Note: the PDK is modified. The flow below ran on IHP SG13G2 with a modified .lib file, in which the cells' delays, pin capacitances and power were randomly rescaled. The results are therefore not those of the original IHP SG13G2. The other PDK files (.lef, .gds, wire RC) are unchanged.

$ cat src/rtl/serial_word_tx.sv
// serial_word_tx: buffers valid/ready words in a small FIFO and shifts them out MSB first.
// Define SER_TX_PARITY_EN to append one even-parity bit after each word's LSB.
module serial_word_tx #(
  parameter int   DATA_W     = 8,
  parameter int   FIFO_DEPTH = 4,
  parameter logic IDLE_BIT   = 1'b0
) (
  input  logic                             clk,
  input  logic                             reset_n,
  input  logic                             in_valid,
  output logic                             in_ready,
  input  logic [DATA_W-1:0]                in_data,
  input  logic                             enable,
  output logic                             serial_out,
  output logic                             bit_valid,
  output logic                             word_done,
  output logic [$clog2(FIFO_DEPTH+1)-1:0]  fifo_level
);
  localparam int PTR_W = $clog2(FIFO_DEPTH);
  localparam int LVL_W = $clog2(FIFO_DEPTH + 1);
  localparam int CNT_W = $clog2(DATA_W);

`ifdef SER_TX_PARITY_EN
  typedef enum logic [1:0] {S_IDLE, S_SHIFT, S_PARITY} state_t;
`else
  typedef enum logic {S_IDLE, S_SHIFT} state_t;
`endif

  logic [DATA_W-1:0] mem_q [FIFO_DEPTH];
  logic [PTR_W-1:0]  wr_ptr_q;
  logic [PTR_W-1:0]  rd_ptr_q;
  logic [LVL_W-1:0]  level_q;
  logic              push;
  logic              pop;
  logic              fifo_empty;
  logic [DATA_W-1:0] head_word;

  state_t            state_q, state_d;
  logic [CNT_W-1:0]  cnt_q, cnt_d;
  logic [DATA_W-1:0] shift_q, shift_d;
  logic              sout_q, sout_d;
  logic              bv_q, bv_d;
  logic              word_end;
`ifdef SER_TX_PARITY_EN
  logic              par_q, par_d;
`endif

  assign fifo_empty = (level_q == '0);
  assign in_ready   = (level_q != LVL_W'(FIFO_DEPTH));
  assign push       = in_valid & in_ready;
  assign head_word  = mem_q[rd_ptr_q];

  // word_end marks the enabled cycle in which the final bit of a word is on serial_out.
`ifdef SER_TX_PARITY_EN
  assign word_end = enable && (state_q == S_PARITY);
`else
  assign word_end = enable && (state_q == S_SHIFT) && (cnt_q == '0);
`endif
  assign pop = enable && !fifo_empty && ((state_q == S_IDLE) || word_end);

  assign serial_out = sout_q;
  assign bit_valid  = bv_q;
  assign word_done  = word_end;
  assign fifo_level = level_q;

  always_ff @(posedge clk) begin
    if (push) begin
      mem_q[wr_ptr_q] <= in_data;
    end
  end

  always_ff @(posedge clk or negedge reset_n) begin
    if (!reset_n) begin
      wr_ptr_q <= '0;
      rd_ptr_q <= '0;
      level_q  <= '0;
    end else begin
      if (push) begin
        wr_ptr_q <= wr_ptr_q + PTR_W'(1);
      end
      if (pop) begin
        rd_ptr_q <= rd_ptr_q + PTR_W'(1);
      end
      if (push && !pop) begin
        level_q <= level_q + LVL_W'(1);
      end else if (pop && !push) begin
        level_q <= level_q - LVL_W'(1);
      end
    end
  end

  always_ff @(posedge clk or negedge reset_n) begin
    if (!reset_n) begin
      state_q <= S_IDLE;
      cnt_q   <= '0;
      shift_q <= '0;
      sout_q  <= IDLE_BIT;
      bv_q    <= 1'b0;
`ifdef SER_TX_PARITY_EN
      par_q   <= 1'b0;
`endif
    end else begin
      state_q <= state_d;
      cnt_q   <= cnt_d;
      shift_q <= shift_d;
      sout_q  <= sout_d;
      bv_q    <= bv_d;
`ifdef SER_TX_PARITY_EN
      par_q   <= par_d;
`endif
    end
  end

  always_comb begin
    state_d = state_q;
    cnt_d   = cnt_q;
    shift_d = shift_q;
    sout_d  = sout_q;
    bv_d    = bv_q;
`ifdef SER_TX_PARITY_EN
    par_d   = par_q;
`endif
    if (pop) begin
      // shift_q always holds the bits still to come, left-aligned.
      state_d = S_SHIFT;
      shift_d = head_word << 1;
      sout_d  = head_word[DATA_W-1];
      bv_d    = 1'b1;
      cnt_d   = CNT_W'(DATA_W - 1);
`ifdef SER_TX_PARITY_EN
      par_d   = ^head_word;
`endif
    end else if (word_end) begin
      state_d = S_IDLE;
      sout_d  = IDLE_BIT;
      bv_d    = 1'b0;
    end else if (enable && (state_q == S_SHIFT)) begin
      if (cnt_q != '0) begin
        sout_d  = shift_q[DATA_W-1];
        shift_d = shift_q << 1;
        cnt_d   = cnt_q - CNT_W'(1);
      end
`ifdef SER_TX_PARITY_EN
      else begin
        state_d = S_PARITY;
        sout_d  = par_q;
      end
`endif
    end
  end

endmodule

$ cat config.mk
export PLATFORM = ihp-sg13g2
export DESIGN_NAME = serial_word_tx
export DESIGN_NICKNAME = d
export VERILOG_FILES = /design/src/rtl/serial_word_tx.sv
export SDC_FILE = /design/constraint.sdc
export NUM_CORES = 1
export LEC_CHECK = 0
export BUFFER_PORTS_ARGS = -buffer_cell sg13g2_buf_1
export CAP_MARGIN = 20
export CORE_MARGIN = 20
export CORE_UTILIZATION = 63
export DETAILED_ROUTE_END_ITERATION = 6
export LIB_FILES = /design/modified/sg13g2_stdcell_typ_1p20V_25C.lib
export PLACE_DENSITY = 0.86
export SLEW_MARGIN = 20
export SYNTH_ARGS = -nofsm -noshare
export SYNTH_HDL_FRONTEND = slang
export SYNTH_SLANG_ARGS = --single-unit
$ cat constraint.sdc
create_clock -name clk -period 1.7 [get_ports clk]
set_input_delay 0.51 -clock clk [delete_from_list [all_inputs] [get_ports clk]]
set_output_delay 0.51 -clock clk [all_outputs]
set_load 0.005 [all_outputs]
$ cat ihp-sg13g2_excerpts/config.mk
# Excerpt of ihp-sg13g2/config.mk
# The design's config.mk overrides what is set with ?=.
export DONT_USE_CELLS += \
sg13g2_lgcp_1 \
sg13g2_sighold \
sg13g2_slgcp_1 \
sg13g2_dfrbp_2
export IO_PLACER_V ?= Metal2
export IO_PLACER_H ?= Metal3
export MIN_ROUTING_LAYER    ?= Metal2
export MAX_ROUTING_LAYER    ?= Metal5
$ cat ihp-sg13g2_excerpts/tech.lef
# Excerpt of ihp-sg13g2/lef/sg13g2_tech.lef
LAYER Metal2
  TYPE ROUTING ;
  DIRECTION VERTICAL ;
  PITCH 0.48 ;
  WIDTH 0.20 ;
END Metal2
LAYER Metal3
  TYPE ROUTING ;
  DIRECTION HORIZONTAL ;
  PITCH 0.42 ;
  WIDTH 0.20 ;
END Metal3
LAYER Metal4
  TYPE ROUTING ;
  DIRECTION VERTICAL ;
  PITCH 0.48 ;
  WIDTH 0.20 ;
END Metal4
LAYER Metal5
  TYPE ROUTING ;
  DIRECTION HORIZONTAL ;
  PITCH 0.42 ;
  WIDTH 0.20 ;
END Metal5
# Excerpt of ihp-sg13g2/lef/sg13g2_stdcell.lef
SITE CoreSite
  CLASS CORE ;
  SIZE 0.48 BY 3.78 ;
END CoreSite
$ cat ihp-sg13g2_excerpts/setRC.tcl
# Excerpt of ihp-sg13g2/setRC.tcl
# kohm/um and pF/um, for estimates until the routed wires are extracted.
set_layer_rc -layer Metal2 -resistance 2.53519E-03 -capacitance 1.69121E-04
set_layer_rc -layer Metal3 -resistance 1.54329E-03 -capacitance 1.82832E-04
set_layer_rc -layer Metal4 -resistance 6.31424E-04 -capacitance 1.66454E-04
set_layer_rc -layer Metal5 -resistance 6.84051E-04 -capacitance 8.57431E-05
set_wire_rc -signal -resistance 2.07259E-03 -capacitance 1.73072E-04
set_wire_rc -clock -resistance 2.48603E-03 -capacitance 1.44812E-04
$ cat ihp-sg13g2_excerpts/modified/cells.lib
/* Modified .lib (not the original IHP SG13G2 values) */
/* An excerpt, not the whole library; the values are the modified ones that the flow read. Cells:
   for some kinds of gate, the type with the most total area after synthesis (run 1). Some cells of
   the worst setup path after synthesis (run 1) are included. Some of that path's arcs have their
   delay table, with only the index points near the path's slews and loads. Further tables are
   examples, with their first few index points only. Other cells, attributes and tables are omitted.
   */
/* /design/modified/sg13g2_stdcell_typ_1p20V_25C.lib (modified) */
library (sg13g2_stdcell_typ_1p20V_25C) {
  delay_model : table_lookup;
  capacitive_load_unit (1,pf);
  leakage_power_unit : "1pW";
  time_unit : "1ns";
  voltage_unit : "1V";
  nom_voltage : 1.2;
  power_lut_template (POWER_7x7ds1) {
    variable_1 : input_transition_time;
    variable_2 : total_output_net_capacitance;
  }
  lu_table_template (TIMING_DELAY_7x7ds1) {
    variable_1 : input_net_transition;
    variable_2 : total_output_net_capacitance;
  }
  power_lut_template (passive_POWER_7x1ds1) {
    variable_1 : input_transition_time;
  }
  cell (sg13g2_a21o_1) {
    area : 12.7008;
    cell_leakage_power : 134.552;
    pin (X) {
      direction : "output";
      function : "((A1*A2)+B1)";
      timing () {
        related_pin : "A1";
        timing_sense : positive_unate;
        timing_type : combinational;
        cell_rise (TIMING_DELAY_7x7ds1) {
          index_1 ("0.0186, 0.0966, 0.174");
          index_2 ("0.001, 0.0234");
          values ( \
            "0.064615, 0.121168", \
            "0.0933144, 0.149967", \
            "0.113654, 0.171205" \
          );
        }
      }
      internal_power () {
        related_pin : "B1";
        rise_power (POWER_7x7ds1) {
          index_1 ("0.0186, 0.0966");
          index_2 ("0.001, 0.0234, 0.039");
          values ( \
            "0.0092118, 0.00982515, 0.00982726", \
            "0.00868704, 0.00920758, 0.00940522" \
          );
        }
      }
    }
    pin (A1) {
      direction : "input";
      capacitance : 0.00342415;
    }
    pin (A2) {
      direction : "input";
      capacitance : 0.00353725;
    }
    pin (B1) {
      direction : "input";
      capacitance : 0.00331585;
    }
  }
  cell (sg13g2_and3_1) {
    area : 12.7008;
    cell_leakage_power : 146.662;
    pin (X) {
      direction : "output";
      function : "(A*B*C)";
      timing () {
        related_pin : "A";
        timing_sense : positive_unate;
        timing_type : combinational;
        cell_rise (TIMING_DELAY_7x7ds1) {
          index_1 ("0.0186, 0.0966");
          index_2 ("0.001, 0.0234");
          values ( \
            "0.0611323, 0.112545", \
            "0.082756, 0.134516" \
          );
        }
      }
    }
    pin (A) {
      direction : "input";
      capacitance : 0.00291608;
    }
    pin (B) {
      direction : "input";
      capacitance : 0.00289157;
    }
    pin (C) {
      direction : "input";
      capacitance : 0.00290085;
    }
  }
  cell (sg13g2_buf_1) {
    area : 7.2576;
    cell_leakage_power : 107.007;
    pin (X) {
      direction : "output";
      function : "A";
    }
    pin (A) {
      direction : "input";
      capacitance : 0.00271607;
    }
  }
  cell (sg13g2_buf_2) {
    area : 9.072;
    pin (X) {
      direction : "output";
      function : "A";
      timing () {
        related_pin : "A";
        timing_sense : positive_unate;
        timing_type : combinational;
        cell_rise (TIMING_DELAY_7x7ds1) {
          index_1 ("0.0186, 0.0966");
          index_2 ("0.001, 0.0468, 0.078");
          values ( \
            "0.0302769, 0.0681491, 0.0917822", \
            "0.0504945, 0.0889504, 0.112558" \
          );
        }
      }
    }
    pin (A) {
      direction : "input";
      capacitance : 0.00314311;
    }
  }
  cell (sg13g2_dfrbpq_1) {
    area : 48.9888;
    cell_leakage_power : 627.935;
    pin (Q) {
      direction : "output";
      function : "IQ";
      timing () {
        related_pin : "CLK";
        timing_sense : non_unate;
        timing_type : rising_edge;
        cell_rise (TIMING_DELAY_7x7ds1) {
          index_1 ("0.0186, 0.0966, 0.174");
          index_2 ("0.001, 0.0234, 0.039");
          values ( \
            "0.131302, 0.186107, 0.222492", \
            "0.162862, 0.21815, 0.254633", \
            "0.184424, 0.23961, 0.276084" \
          );
        }
      }
    }
    pin (CLK) {
      direction : "input";
      capacitance : 0.0034344;
      internal_power () {
        rise_power (passive_POWER_7x1ds1) {
          index_1 ("0.0186, 0.0966, 0.174");
          values ( \
            "0.0225355, 0.0217474, 0.0218013" \
          );
        }
      }
    }
    pin (D) {
      direction : "input";
      capacitance : 0.00176033;
    }
    pin (RESET_B) {
      direction : "input";
      capacitance : 0.00630746;
    }
    ff (IQ,IQN) {
      clear : "RESET_B'";
      clocked_on : "CLK";
      next_state : "D";
    }
  }
  cell (sg13g2_inv_1) {
    area : 5.4432;
    cell_leakage_power : 70.5636;
    pin (Y) {
      direction : "output";
      function : "!(A)";
      timing () {
        related_pin : "A";
        timing_sense : negative_unate;
        timing_type : combinational;
        cell_rise (TIMING_DELAY_7x7ds1) {
          index_1 ("0.0186, 0.0966");
          index_2 ("0.001, 0.0234, 0.039");
          values ( \
            "0.0108993, 0.0449954, 0.0679126", \
            "0.0211117, 0.0675109, 0.0913413" \
          );
        }
      }
    }
    pin (A) {
      direction : "input";
      capacitance : 0.00272408;
    }
  }
  cell (sg13g2_mux2_1) {
    area : 18.144;
    cell_leakage_power : 184.754;
    pin (X) {
      direction : "output";
      function : "(!S*A0)+(S*A1)";
      timing () {
        related_pin : "A0";
        timing_sense : positive_unate;
        timing_type : combinational;
        cell_rise (TIMING_DELAY_7x7ds1) {
          index_1 ("0.0186, 0.0966, 0.174");
          index_2 ("0.001, 0.0234");
          values ( \
            "0.0443246, 0.0839456", \
            "0.0642493, 0.104057", \
            "0.0778078, 0.118117" \
          );
        }
      }
      internal_power () {
        related_pin : "S";
        rise_power (POWER_7x7ds1) {
          index_1 ("0.0186, 0.0966");
          index_2 ("0.001, 0.0234, 0.039");
          values ( \
            "0.0172459, 0.017969, 0.0180213", \
            "0.0170723, 0.0177588, 0.0178697" \
          );
        }
      }
    }
    pin (A0) {
      direction : "input";
      capacitance : 0.00272494;
    }
    pin (A1) {
      direction : "input";
      capacitance : 0.00282692;
    }
    pin (S) {
      direction : "input";
      capacitance : 0.0049493;
    }
  }
  cell (sg13g2_nand2_1) {
    area : 7.2576;
    cell_leakage_power : 73.9335;
    pin (Y) {
      direction : "output";
      function : "!(A*B)";
      timing () {
        related_pin : "A";
        timing_sense : negative_unate;
        timing_type : combinational;
        cell_fall (TIMING_DELAY_7x7ds1) {
          index_1 ("0.0186, 0.0966, 0.174");
          index_2 ("0.001, 0.0234, 0.039");
          values ( \
            "0.021406, 0.0881408, 0.133397", \
            "0.0375812, 0.117575, 0.163426", \
            "0.0466986, 0.142851, 0.191835" \
          );
        }
      }
    }
    pin (A) {
      direction : "input";
      capacitance : 0.00380943;
    }
    pin (B) {
      direction : "input";
      capacitance : 0.00393112;
    }
  }
  cell (sg13g2_nor2_1) {
    area : 7.2576;
    pin (Y) {
      direction : "output";
      function : "!(A+B)";
      timing () {
        related_pin : "A";
        timing_sense : negative_unate;
        timing_type : combinational;
        cell_rise (TIMING_DELAY_7x7ds1) {
          index_1 ("0.0186, 0.0966, 0.174");
          index_2 ("0.001, 0.0234");
          values ( \
            "0.0339778, 0.140063", \
            "0.0531446, 0.165272", \
            "0.0635591, 0.187269" \
          );
        }
      }
    }
    pin (A) {
      direction : "input";
      capacitance : 0.00346638;
    }
    pin (B) {
      direction : "input";
      capacitance : 0.00332773;
    }
  }
  cell (sg13g2_nor2b_1) {
    area : 9.072;
    cell_leakage_power : 100.299;
    pin (Y) {
      direction : "output";
      function : "!(A+!B_N)";
    }
    pin (A) {
      direction : "input";
      capacitance : 0.00333277;
    }
    pin (B_N) {
      direction : "input";
      capacitance : 0.00258316;
    }
  }
  cell (sg13g2_o21ai_1) {
    area : 9.072;
    cell_leakage_power : 141.837;
    pin (Y) {
      direction : "output";
      function : "!((A1+A2)*B1)";
      timing () {
        related_pin : "A1";
        timing_sense : negative_unate;
        timing_type : combinational;
        cell_rise (TIMING_DELAY_7x7ds1) {
          index_1 ("0.0186, 0.0966, 0.174");
          index_2 ("0.001, 0.0234");
          values ( \
            "0.0421101, 0.140885", \
            "0.0600694, 0.1613", \
            "0.0717469, 0.178772" \
          );
        }
      }
    }
    pin (A1) {
      direction : "input";
      capacitance : 0.00380985;
    }
    pin (A2) {
      direction : "input";
      capacitance : 0.00377488;
    }
    pin (B1) {
      direction : "input";
      capacitance : 0.00362688;
    }
  }
  cell (sg13g2_or3_1) {
    area : 12.7008;
    cell_leakage_power : 184.104;
    pin (X) {
      direction : "output";
      function : "(A+B+C)";
      timing () {
        related_pin : "A";
        timing_sense : positive_unate;
        timing_type : combinational;
        cell_rise (TIMING_DELAY_7x7ds1) {
          index_1 ("0.0186, 0.0966, 0.174");
          index_2 ("0.001, 0.0234, 0.039");
          values ( \
            "0.0471262, 0.0965038, 0.128412", \
            "0.0769727, 0.126638, 0.158517", \
            "0.0972645, 0.147727, 0.179579" \
          );
        }
      }
    }
    pin (A) {
      direction : "input";
      capacitance : 0.00282771;
    }
    pin (B) {
      direction : "input";
      capacitance : 0.00275512;
    }
    pin (C) {
      direction : "input";
      capacitance : 0.00261936;
    }
  }
  cell (sg13g2_tiehi) {
    area : 7.2576;
    cell_leakage_power : 73.7439;
    pin (L_HI) {
      direction : "output";
      function : "1";
    }
  }
  cell (sg13g2_xnor2_1) {
    area : 14.5152;
    cell_leakage_power : 196.715;
    pin (Y) {
      direction : "output";
      function : "!(A^B)";
      timing () {
        related_pin : "A";
        timing_sense : non_unate;
        timing_type : combinational;
        cell_rise (TIMING_DELAY_7x7ds1) {
          index_1 ("0.0186, 0.0966, 0.174");
          index_2 ("0.001, 0.0234");
          values ( \
            "0.0310058, 0.106257", \
            "0.0467045, 0.124592", \
            "0.0564569, 0.140429" \
          );
        }
      }
    }
    pin (A) {
      direction : "input";
      capacitance : 0.00719589;
    }
    pin (B) {
      direction : "input";
      capacitance : 0.00651304;
    }
  }
}
Results with the modified .lib:
**Word-level counts from Yosys, hierarchy flattened**

Memory sizes are Yosys's and may differ from the RTL's.
Index checks and enable logic that the tools add are counted.

- Flip-flop bits (word level): 20
- Bits in writable memories: 32
- Bits of input ports: 12
- Output and inout bits: 7
- Word-level logic and storage cells: 56
- Memories: 1

Memories:

| name | depth | width | read ports | clocked after memory_dff | wr ports | line | text |
|---|---|---|---|---|---|---|---|
| mem_q | 4 | 8 | 1 | 0 | 1 | 29 | `logic [DATA_W-1:0] mem_q [FIFO_DEPTH];` |

- Add/subtract/negate cells: 5
- Equality and inequality tests: 2
- Multiplexer cells: 18
- Bitwise operators: 2
- Reductions and logical operators: 21

Operator list:

| kind | number |
|---|---|
| 2-to-1 mux 8 bit | 4 |
| 2-to-1 mux 3 bit | 6 |
| nonzero test 3 bit | 3 |
| 2-to-1 mux 1 bit | 8 |
| nonzero test 2 bit | 4 |
| logical AND 1 bit | 6 |
| logical NOT 3 bit | 2 |
| subtractor 3 x 1 -> 3 bit, second input constant | 2 |
| adder 2 x 1 -> 2 bit, second input constant | 2 |
| adder 3 x 1 -> 3 bit, second input constant | 1 |
| logical NOT 1 bit | 3 |
| inequality test 3 bit, second input constant | 1 |
| AND reduction 3 bit | 1 |
| inequality test 2 bit, second input constant | 1 |
| AND reduction 2 bit | 1 |
| AND 1 bit | 1 |
| logical OR 1 bit | 1 |
| inverter 1 bit | 1 |

**Longest topological paths before layout**

Gate-level depths: netlist (run 1).

- Word-level depth: 7
- Gate-level depth with buffers: 6
- Depth with buffers taken out: 4

**Worst setup path after synthesis (run 1)**

Ideal clock, no wire load.

- Path kind: input -> output
- Start point: in enable
- End point: out word_done
- Arrival: 0.665 ns
- Required time: 1.190 ns
- Slack: 0.525 ns
- Cell stages on the path: 3
- Path buffers: 1
- Path through: buf_2 nand2_1 nor2_1

- Cells in the longest elaborated chain, start to end: 2

Ends and longest elaborated chain:

| what | line | text |
|---|---|---|
| from (decl) | 13 | `input logic enable,` |
| logical AND 1 bit (2 in series) | 57 | `assign word_end = enable && (state_q == S_SHIFT) && (cnt_q == '0);` |
| to (decl) | 16 | `output logic word_done,` |

Every way passes these cells.

**Final worst setup path (run 1)**

Same ends and word-level chain as after synthesis.

**The excerpt's cells in the synthesized netlist (run 1)**

Instances and area:

| cell | number | area of all instances (um^2) |
|---|---|---|
| dfrbpq_1 | 51 | 2498.4 |
| mux2_1 | 42 | 762.0 |
| a21o_1 | 7 | 88.9 |
| nand2_1 | 11 | 79.8 |
| and3_1 | 6 | 76.2 |
| o21ai_1 | 7 | 63.5 |
| xnor2_1 | 4 | 58.1 |
| buf_1 | 5 | 36.3 |
| buf_2 | 4 | 36.3 |
| nor2b_1 | 4 | 36.3 |
| nor2_1 | 4 | 29.0 |
| inv_1 | 5 | 27.2 |
| or3_1 | 1 | 12.7 |
| tiehi | 1 | 7.3 |
| other types (15) | 33 | 578.8 |
| total | 185 | 4390.8 |

**Worst setup path after synthesis (run 1), arc by arc**

Ideal clock, no wire load.

- Path kind: input -> output
- Input arrival: 0.5100 ns

Arcs:

| cell | arc | edges | input transition (ns) | fanout | load capacitance (pF) | arc delay (ns) | output arrival (ns) |
|---|---|---|---|---|---|---|---|
| buf_2 | A -> X | rise -> rise | 0.0000 | 9 | 0.0340 | 0.0526 | 0.5626 |
| nand2_1 | A -> Y | rise -> fall | 0.0426 | 2 | 0.0064 | 0.0435 | 0.6062 |
| nor2_1 | A -> Y | fall -> rise | 0.0427 | 1 | 0.0050 | 0.0592 | 0.6653 |

- Arrival: 0.6653 ns
- Required time: 1.1900 ns
- Slack: 0.5247 ns

Results with the modified .lib:
==> metrics.yaml, run 1 <==
clocking:
  cts_made_buffers: 9
  cts_setup_buffers: 0
  clk_pin_slew_worst_paths_ns: 0.03
  cts_hold_buf: 0
  clkSinkCount: 51
  ctsResizeCount: 0
  cts_tree: "built"
  clk_latency_ns: 0.12
  cts_max_level: 3
  clk_path_buf_depth: 2
  root_buffer: "buf_4"
floorplan:
  dieArea_mm2: 0.0152
  n_tap_cell: 0
  die_w_um: 123
  fp.dieH_um: 123
  core_mm2: 0.00659
  core.rowCount: 21
  pin_count: 19
  start_util_pct: 66.6
placed_design:
  gp_congestion: 0.509
  dp_cells: 234
  dp_hpwl_um: 4970
  numPortBuffers: 18
worst_setup_path:
  r2r_slack_ns: 0.69
  crit_fanout: 2
  r2r_start: "cnt_q[0]$_DFFE_PN0P_"
  critPathCaptureType: "output port"
  worst_path_most_repeated_cell: "buf_1"
  rr_endpoint: "rd_ptr_q[1]$_DFFE_PN0P_"
  start_kind: "input port"
  cp_num_cells: 4
  endpoint: "word_done"
  crit_type: "input port to output port"
  required_ns: 1.19
  cpMaxStageDelayCell: "nor2_1"
  max_stage_delay_ns: 0.06
  rr_worst_depth: 5
  path_delay_family: "simple AND/OR/NAND/NOR gates"
  critPathBufInv: 2
  crit_chain: "buf_1 -> nand2_1 -> nor2_1 -> buf_1"
  critPathLaunch: "enable"
  crit_arrival_ns: 0.70
power_and_ir_drop:
  p_sw_share_pct: 13.9
  p_leak_nw: 157
  clock_power_share_pct: 8.1
  p_int_mw: 6.55
  seqPwrFrac_pct: 68.4
  combinationalPowerShare_pct: 23.5
  max-vdd-ir-drop_v: 0.0107
  p_per_area_mw_per_mm2: 1550
  p_switching_mw: 1.06
synthesis:
  synth_area_mm2: 0.00439
  avgSynthCellArea_um2: 23.7
  ys_top_cells_by_area: "dfrbpq_1, mux2_1, mux4_1"
  yosysUniqueCellTypes: 29
  netlist_instances: 185
  yosysTopAreaCellShare_pct: 56.9
  ys_seq_area_share_pct: 56.9
  ys_ff_latch: 51
  ys_warn_count: 1
  yosys.area.top_type: "dfrbpq_1"
routing:
  drtPass1Iterations: 4
  drc_errors: 0
  routedWlPerCell_um: 26.5
  final_antenna_net_count: 0
  drt_wl_total_um: 6560
  vias_per_cell: 6.27
  num_vias: 1555
  drt-initial-drc-count: 89
timing:
  period_needed_ns: 1.21
  drv_fanout: 0
  finalCritPeriodShare_pct: 70.9
  relSlewSlack_pct: 88.5
  setup_tns_ns: 0
  grt_setup_unrepaired: "false"
  final_hold_viol_count: 0
  fmax_mhz: 829
  drv_slew: 0
  tightest_slew_ns: 0.288
  setup_viol: 0
  fin_skew_ns: 0.00206
cells_and_area:
  stdcell_count: 248
  drive_gt1_share_pct: 6.05
  final_common_cell: "dfrbpq_1"
  n_antenna_cell: 0
  fillers: 275
  fin_nets: 257
  area_growth_pct: 11.6
  mostFrequentLayoutCells: "dfrbpq_1, mux2_1, tiehi"
run_status:
  status: "finished clean"
global_routing:
  grt_overflow: 0
  grt_pass1_vias: 1651
  grt_usage_pct: 6.22
  grt_pass1_wl_um: 10700
  grt_max_degree: 9
  antenna_found_initial: 0
run:
  max-cap-violations: 0
min_path:
  hp-class: "flop to flop"
[sequential cells by signal, indices dropped and copies added, names as in the netlist]
signal / cells
mem_q: 32
shift_q: 7
cnt_q: 3
fifo_level: 3
rd_ptr_q: 2
wr_ptr_q: 2
bit_valid: 1
serial_out: 1
[layer usage]
| metal | up-vias | track usage, % | wire length [um] | part of all wire [%] |
|---|---|---|---|---|
| Metal1 | 811 | - | - | - |
| Metal2 | 712 | 15.8 | 3510 | 53 |
| Metal3 | 32 | 9.49 | 2830 | 43 |
| Metal4 | 0 | 0.428 | 225 | 3.4 |
| Metal5 | - | 0 | 0 | 0 |
[worst min-delay path by stage]
stage / startpoint / end / slack, ns / cells after the start
2_1_floorplan: shift_q[1]$_DFFE_PN0P_ / shift_q[1]$_DFFE_PN0P_ / 0.21 / 2
3_3_place_gp: shift_q[1]$_DFFE_PN0P_ / shift_q[1]$_DFFE_PN0P_ / 0.21 / 2
3_5_place_dp: shift_q[1]$_DFFE_PN0P_ / shift_q[1]$_DFFE_PN0P_ / 0.23 / 2
4_1_cts: shift_q[1]$_DFFE_PN0P_ / shift_q[1]$_DFFE_PN0P_ / 0.23 / 2
5_1_grt: mem_q[2][2]$_DFFE_PP_ / mem_q[2][2]$_DFFE_PP_ / 0.24 / 1
6_report: mem_q[2][2]$_DFFE_PP_ / mem_q[2][2]$_DFFE_PP_ / 0.23 / 1
[through the flow]
stage / worst slack, ns / utilization, % / hold WS [ns] / total power [mW] / area, um2
finish: 0.494 / 74.3 / 0.234 / 7.60 / 4900
global route: 0.474 / 74.3 / 0.240 / 7.79 / 4900
global placement: 0.474 / 71.7 / 0.215 / 6.94 / 4720
floorplan: 0.525 / - / 0.208 / 6.73 / 4620
detailed placement: 0.451 / 71.7 / 0.227 / 7.01 / 4720
CTS: 0.492 / 74.3 / 0.235 / 7.62 / 4900
[Yosys cell counts]
cell,number
nor3_1,2
nand2b_1,2
nand3b_1,1
and2_1,1
buf_2,4
mux2_1,42
or2_1,1
a21o_1,7
and3_1,6
nor2b_1,4
nand4_1,1
dfrbpq_1,51
mux4_1,8
and4_1,2
nand2_1,11
nand3_1,4
buf_1,5
nand2_2,1
tiehi,1
a21oi_1,4
nor2_1,4
xor2_1,1
o21ai_1,7
a22oi_1,1
inv_1,5
xnor2_1,4
buf_4,2
or3_1,1
a221oi_1,2
[cell type report]
class / instances / area [um2] / area share (%)
clock buffers: 14 / 176 / 3.59
flip-flops and latches: 51 / 2500 / 51.0
tie cells: 32 / 232 / 4.74
multi-input cells: 117 / 1760 / 35.8
inverters: 5 / 27.2 / 0.555
repair buffers: 29 / 210 / 4.29
[kinds of logic after synthesis]
group | Yosys count | share of synthesized area, %
AOI/OAI and AO/OA | 21 | 5.21
xor gates and xnor gates | 5 | 1.65
buffers and inverters | 16 | 2.93
DFF | 51 | 56.9
muxes | 50 | 24.3
other | 1 | 0.165
and+or+nand+nor | 41 | 8.84
[power groups by stage]
| stage | Clock (mW) | Combinational, mW | Sequential [mW] |
|---|---|---|---|
| after floorplan | 0 | 1.60 | 5.13 |
| after global placement | 0 | 1.74 | 5.19 |
| after detailed placement | 0 | 1.78 | 5.23 |
| after CTS | 0.625 | 1.79 | 5.20 |
| after global routing | 0.662 | 1.88 | 5.25 |
| final | 0.616 | 1.79 | 5.20 |
No activity file was read; power rests on OpenSTA's default activity.
==> run 2: changes to the inputs <==
- ABC_AREA: unset -> 1
- CORE_UTILIZATION: 63 -> 59
- PLACE_DENSITY: 0.86 -> 0.81
- clock period: 1.7 -> 1.2 ns (I/O delays scaled with it)
Results with the modified .lib:
==> run 2 against run 1 <==
Against the previous run: core utilization shrank 5.1 points; synthesized cell count grew 50%; flip-flop and latch count is the same; largest cell class unchanged; sequential power grew 40%; cell count grew 42%; cell area grew 2.1%; highest routed layer unchanged; global-route usage is essentially flat; clock skew grew 0.0010 ns; critical path depth is the same; first-iteration DRC count shrank 30%; hold slack lost 0.0042 ns.
==> metrics.yaml, run 2 <==
run_status:
  status: "finished clean"
power_and_ir_drop:
  p_switching_mw: 1.87  # +77%
  clock_power_share_pct: 8.6  # +0.5 points
  seqPwrFrac_pct: 71.5  # +3.1 points
  p_per_area_mw_per_mm2: 2040  # +32%
  max-vdd-ir-drop_v: 0.0180  # +69%
  p_leak_nw: 198  # +26%
  combinationalPowerShare_pct: 20.0  # -3.5 points
  p_sw_share_pct: 18.3  # +4.4 points
  finalPower_mw: 10.2  # +34%
  p_int_mw: 8.35  # +28%
routing:
  drc_errors: 0  # unchanged
  drtPass1Iterations: 4  # unchanged
  drt_wl_total_um: 6730  # +2.5%
  vias_per_cell: 5.44  # -13%
  drt-initial-drc-count: 62  # -30%
  num_vias: 1911  # +23%
  final_antenna_net_count: 0  # unchanged
  routedWlPerCell_um: 19.2  # -28%
placed_design:
  numPortBuffers: 18  # unchanged
  placed_area_mm2: 0.00483  # +2.2%
  dp_cells: 337  # +44%
  gp_congestion: 0.473  # -7.2%
  dp_hpwl_um: 5200  # +4.7%
  place_ws_ns: 0.233  # -0.219 ns
worst_setup_path:
  required_ns: 0.84  # -0.35 ns
  r2r_slack_ns: 0.38  # -0.31 ns
  r2r_start: "fifo_level[0]$_DFFE_PN0P_"
  max_stage_delay_ns: 0.12  # +0.06 ns
  start_kind: "input port"
  rr_worst_depth: 10  # +5
  rr_endpoint: "mem_q[1][5]$_DFFE_PP_"
  crit_chain: "buf_1 -> inv_1 -> nor3_1 -> buf_1"
  cpMaxStageDelayCell: "nor3_1"
  worst_path_most_repeated_cell: "buf_1"
  crit_type: "input port to output port"
  path_delay_family: "buffers and inverters"
  critPathCaptureType: "output port"
  critPathBufInv: 3  # +1
  crit_arrival_ns: 0.61  # -0.09 ns
  crit_fanout: 4  # +2
cells_and_area:
  final_core_util_pct: 69.3  # -5.1 points
  n_antenna_cell: 0  # unchanged
  ff_latch_area_mm2: 0.00250  # unchanged
  fillers: 352  # +28%
  final_area_mm2: 0.00500  # +2.1%
  largest_reg_flops: 32  # unchanged
  area_growth_pct: 11.6  # about the same
  drive_gt1_share_pct: 10.8  # +4.8 points
  mostFrequentLayoutCells: "nand2_1, o21ai_1, dfrbpq_1"
  fin_nets: 360  # +40%
  final_common_cell: "nand2_1"
  largest-register: "mem_q"
  reg.largest.list: "mem_q (32), shift_q (7)"
  stdcell_count: 351  # +42%
  multi_input_area_mm2: 0.00167  # -4.9%
timing:
  setup_viol: 0  # unchanged
  final_hold_viol_count: 0  # unchanged
  timing.final.ws_setup_ns: 0.231  # -0.263 ns
  hold_ws_ns: 0.229  # -0.00420 ns
  fin_skew_ns: 0.00307  # +0.00101 ns
  tightest_slew_ns: 0.133  # -0.154 ns
  finalCritPeriodShare_pct: 80.8
  drv_fanout: 0  # unchanged
  setup_tns_ns: 0  # unchanged
  grt_setup_unrepaired: "false"
  drv_slew: 0  # unchanged
  fmax_mhz: 1030
  period_needed_ns: 0.969
  relSlewSlack_pct: 94.7  # +6.2 points
run:
  max-cap-violations: 0  # unchanged
synthesis:
  ys_warn_count: 1  # unchanged
  ys_ff_latch: 51  # unchanged
  avgSynthCellArea_um2: 16.1  # -32%
  synth_area_mm2: 0.00448  # +2.1%
  yosys-top-cells-count: "nand2_1, dfrbpq_1, o21ai_1"
  ys_top_cells_by_area: "dfrbpq_1, nand2_1, o21ai_1"
  yosys.area.top_type: "dfrbpq_1"
  synth.most_common_cell: "nand2_1"
  netlist_instances: 278  # +50%
  ys_seq_area_share_pct: 55.7  # -1.2 points
  synth_ff_type: "dfrbpq_1"
  yosysUniqueCellTypes: 25  # -14%
  yosysTopAreaCellShare_pct: 55.7  # -1.2 points
floorplan:
  dieArea_mm2: 0.0162  # +6.1%
  pin_count: 19  # unchanged
  start_util_pct: 62.1  # -4.6 points
  fp.dieH_um: 127  # +3.0%
  core.rowCount: 22  # +4.8%
  core_mm2: 0.00722  # +9.6%
  n_tap_cell: 0  # unchanged
  die_w_um: 127  # +3.0%
clocking:
  ctsResizeCount: 0  # unchanged
  clk_latency_ns: 0.12  # about the same
  cts_made_buffers: 9  # unchanged
  root_buffer: "buf_4"
  cts_tree: "built"
  cts_hold_buf: 0  # unchanged
  cts_setup_buffers: 0  # unchanged
  cts_max_level: 3  # unchanged
  clkSinkCount: 51  # unchanged
  clk_path_buf_depth: 2  # unchanged
  clk_pin_slew_worst_paths_ns: 0.03  # about the same
global_routing:
  antenna_found_initial: 0  # unchanged
  grt_overflow: 0  # unchanged
  grt_usage_pct: 6.17  # -0.047 points
  grt_max_degree: 9  # unchanged
  grt_pass1_wl_um: 11300  # +5.5%
  grt_pass1_vias: 1966  # +19%
min_path:
  hold_depth: 2  # +1
  holdPathEnd: "mem_q[0][7]$_DFFE_PP_"
  hp-start: "mem_q[0][7]$_DFFE_PP_"
  hp-class: "flop to flop"
==> run 2: cell types whose count changed after synthesis, moves of 6 or more <==
cell | before | now
and3_1 | 6 | 0
nand3_1 | 4 | 19
o21ai_1 | 7 | 51
a21o_1 | 7 | 0
mux4_1 | 8 | 0
nand2_2 | 1 | 16
mux2_1 | 42 | 1
nand2_1 | 11 | 81
inv_1 | 5 | 21
==> run 2: per-layer routing <==
layer | GRT usage, % | routed length (um) | vias to the layer above
Metal1 | - | - | 1046
Metal2 | 16.5 | 3700 | 830
Metal3 | 9.14 | 2890 | 35
Metal4 | 0 | 137 | 0
Metal5 | 0 | 0 | -
==> run 2: power groups by stage <==
stage / Combinational (mW) / Clock (mW) / Sequential (mW)
after floorplan: 1.78 / 0 / 7.21
after global placement: 1.97 / 0 / 7.33
after global routing: 2.27 / 0.957 / 7.36
after detailed placement: 2.04 / 0 / 7.34
after CTS: 2.05 / 0.894 / 7.31
final: 2.04 / 0.876 / 7.30
==> run 2: worst max-delay path by stage <==
| stage | startpoint | to | slack (ns) | cells past startpoint |
|---|---|---|---|---|
| 2_1_floorplan | enable | word_done | 0.35 | 2 |
| 6_report | enable | word_done | 0.23 | 4 |
| 4_1_cts | enable | word_done | 0.23 | 4 |
| 5_1_grt | enable | word_done | 0.20 | 4 |
| 3_3_place_gp | enable | word_done | 0.24 | 4 |
| 3_5_place_dp | enable | word_done | 0.23 | 4 |
==> run 2: cell type report <==
| class | instances | share of cell area (%) |
|---|---|---|
| Multi-Input combinational cell | 191 | 33.4 |
| Timing Repair Buffer | 38 | 5.51 |
| Inverter | 25 | 3.01 |
| Clock buffer | 14 | 3.52 |
| Sequential cell | 51 | 49.9 |
| Tie cell | 32 | 4.64 |
==> run 2: worst register-to-register path: stages, from the launching register on <==
cell	delay, ns
dfrbpq_1	0.18
nor2_2	0.11
nand2_2	0.06
nand2_2	0.05
inv_4	0.02
nand2_2	0.03
inv_4	0.02
nand2_2	0.05
buf_1	0.11
nand2_1	0.06
o21ai_1	0.03
==> run 2: kinds of logic after synthesis <==
family / synth area share [%]
compound gates: 11.1
buf+inv: 6.84
simple gates: 23.5
mux: 0.405
other cells: 0.162
xor+xnor: 2.27
flops: 55.7
==> run 3: changes to the inputs <==
- ABC_AREA: 1 -> 0
- clock period: 1.2 -> 1 ns (I/O delays scaled with it)
Results with the modified .lib:
==> run 3 against run 2 <==
Against the previous run: core utilization decreased by 0.27 points; hold slack improved by 0.0032 ns; sequential power increased by 21%; combinational power increased by 48%; power increased by 26%; sequential share of layout area increased by 0.75 points; first-iteration DRC count decreased by 11%; critical path type is now flop to output port; highest routed layer unchanged.
==> metrics.yaml, run 3 (synthesis gave the netlist of run 1 again) <==
power_and_ir_drop:
  p_leak_nw: 200  # +1.2%
  max-vdd-ir-drop_v: 0.00984  # -45%
  p_per_area_mw_per_mm2: 2620  # +28%
global_routing:
  grt_pass1_wl_um: 10500  # -6.8%
  grt_overflow: 0  # unchanged
  grt_usage_pct: 6.08  # -0.093 points
  antenna_found_initial: 0  # unchanged
  grt_max_degree: 9  # unchanged
  grt_pass1_vias: 1583  # -19%
clocking:
  clk_pin_slew_worst_paths_ns: 0.03  # about the same
  cts_hold_buf: 0  # unchanged
  cts_max_level: 3  # unchanged
  root_buffer: "buf_4"
  clkSinkCount: 51  # unchanged
  cts_tree: "built"
  clk_latency_ns: 0.12  # about the same
  cts_setup_buffers: 0  # unchanged
  ctsResizeCount: 0  # unchanged
  cts_made_buffers: 9  # unchanged
  clk_path_buf_depth: 2  # unchanged
floorplan:
  core.rowCount: 22  # unchanged
  n_tap_cell: 0  # unchanged
  start_util_pct: 61.5  # -0.60 points
  pin_count: 19  # unchanged
  dieArea_mm2: 0.0159  # -1.4%
  core_mm2: 0.00715  # -1.1%
  die_w_um: 126  # -0.71%
  fp.dieH_um: 126  # -0.71%
routing:
  routedWlPerCell_um: 25.8  # +34%
  drt-initial-drc-count: 55  # -11%
  drtPass1Iterations: 4  # unchanged
  drc_errors: 0  # unchanged
  route.metal4.wl_um: 50  # -64%
  route.metal3.wl_um: 2750  # -4.8%
  drt_wl_total_um: 6470  # -3.8%
  drt-metal2-wl_um: 3670  # -0.89%
  vias_per_cell: 5.92  # +8.7%
  final_antenna_net_count: 0  # unchanged
  num_vias: 1485  # -22%
min_path:
  hold_depth: 1  # -1
  hp-start: "mem_q[3][1]$_DFFE_PP_"
  hp-class: "flop to flop"
  holdPathEnd: "mem_q[3][1]$_DFFE_PP_"
timing:
  drv_slew: 0  # unchanged
  hold_ws_ns: 0.233  # +0.00318 ns
  fin_skew_ns: 0.00311  # +0.0000382 ns
  period_needed_ns: 0.895
  relSlewSlack_pct: 91.6  # -3.1 points
  tightest_slew_ns: 0.210  # +0.0767 ns
  grt_setup_unrepaired: "false"
  fmax_mhz: 1120
  setup_viol: 0  # unchanged
  drv_fanout: 0  # unchanged
  setup_tns_ns: 0  # unchanged
  final_hold_viol_count: 0  # unchanged
  finalCritPeriodShare_pct: 89.5
run_status:
  status: "finished clean"
worst_setup_path:
  crit_chain: "nor2_1 -> nand2_2 -> buf_1"
  rr_endpoint: "shift_q[3]$_DFFE_PN0P_"
  max_stage_delay_ns: 0.20  # +0.08 ns
  r2r_start: "cnt_q[0]$_DFFE_PN0P_"
  crit_type: "flop to output port"
  r2r_slack_ns: 0.15  # -0.23 ns
  crit_arrival_ns: 0.60  # about the same
  critPathCaptureType: "output port"
  required_ns: 0.70  # -0.14 ns
  cpMaxStageDelayCell: "dfrbpq_1"
  rr_worst_depth: 5  # -5
  crit_fanout: 8  # +4
  start_kind: "flop"
cells_and_area:
  fin_nets: 260  # -28%
  mostFrequentLayoutCells: "dfrbpq_1, mux2_1, tiehi"
  largest_reg_flops: 32  # unchanged
  final_common_cell: "dfrbpq_1"
  n_antenna_cell: 0  # unchanged
  fillers: 317  # -9.9%
  ff_latch_area_mm2: 0.00250  # unchanged
  reg.largest.list: "mem_q (32), shift_q (7)"
  drive_gt1_share_pct: 7.57  # -3.3 points
  area_growth_pct: 12.3
  multi_input_area_mm2: 0.00176  # +5.1%
  largest-register: "mem_q"
placed_design:
  gp_congestion: 0.481  # +1.7%
  dp_hpwl_um: 4760  # -8.4%
  numPortBuffers: 18  # unchanged
run:
  max-cap-violations: 0  # unchanged
run 3: cell types whose count changed in the layout (fill, tap and decap cells not counted), sizes merged, moves of 2 or more:
cell,delta
nand3,-15
a221oi,+2
and4,+2
mux4,+8
a21o,+7
o21ai,-44
inv,-20
nand2,-85
mux2,+41
nor2b,+3
buf,-6
xnor2,-2
and3,+6
run 3: layout make-up:
| cell class | count | share of cell area (%) |
|---|---|---|
| Clock buffer | 14 | 3.57 |
| Multi-Input combinational cell | 117 | 35.6 |
| Inverter | 5 | 0.552 |
| Timing Repair Buffer | 32 | 4.86 |
| Tie cell | 32 | 4.71 |
| Sequential cell | 51 | 50.7 |
run 3: per-stage QoR:
stage | setup slack (ns) | total power [mW] | std cells | area, um2 | utilization [%]
6_report | 0.105 | 12.9 | 251 | 4930 | 69.0
4_1_cts | 0.0943 | 13.0 | 251 | 4930 | 69.0
2_1_floorplan | 0.182 | 11.4 | 216 | 4620 | -
3_3_place_gp | 0.151 | 11.9 | 237 | 4750 | 66.5
3_5_place_dp | 0.146 | 11.9 | 237 | 4750 | 66.5
5_1_grt | 0.0349 | 13.3 | 251 | 4930 | 69.0
run 3: per-layer routing:
layer,vias to the layer above,part of all wire [%],track usage [%]
Metal1,813,-,-
Metal2,663,57,16.0
Metal3,9,42,9.18
Metal4,0,0.77,0
Metal5,-,0,0
run 3: power by group:
part / switching, mW / total, mW / internal, mW
registers: 0.457 / 8.86 / 8.40
clock network: 0.495 / 1.04 / 0.547
logic: 0.810 / 3.01 / 2.20
run 3: worst max-delay path by stage:
stage                                   endpoint  cells after the start                       from
after floorplan           shift_q[3]$_DFFE_PN0P_                      5                     enable
after global placement    shift_q[2]$_DFFE_PN0P_                      5       cnt_q[0]$_DFFE_PN0P_
after detailed placement  shift_q[4]$_DFFE_PN0P_                      6                     enable
after CTS                               in_ready                      3  fifo_level[1]$_DFFE_PN0P_
after global routing                    in_ready                      3  fifo_level[1]$_DFFE_PN0P_
final                                   in_ready                      3  fifo_level[1]$_DFFE_PN0P_
run 3: critical path, delay by kind of cell (launching register included):
family / cells / cell delay (ns)
buffers and inverters: 1 / 0.05
DFF: 1 / 0.20
and+or+nand+nor: 2 / 0.22
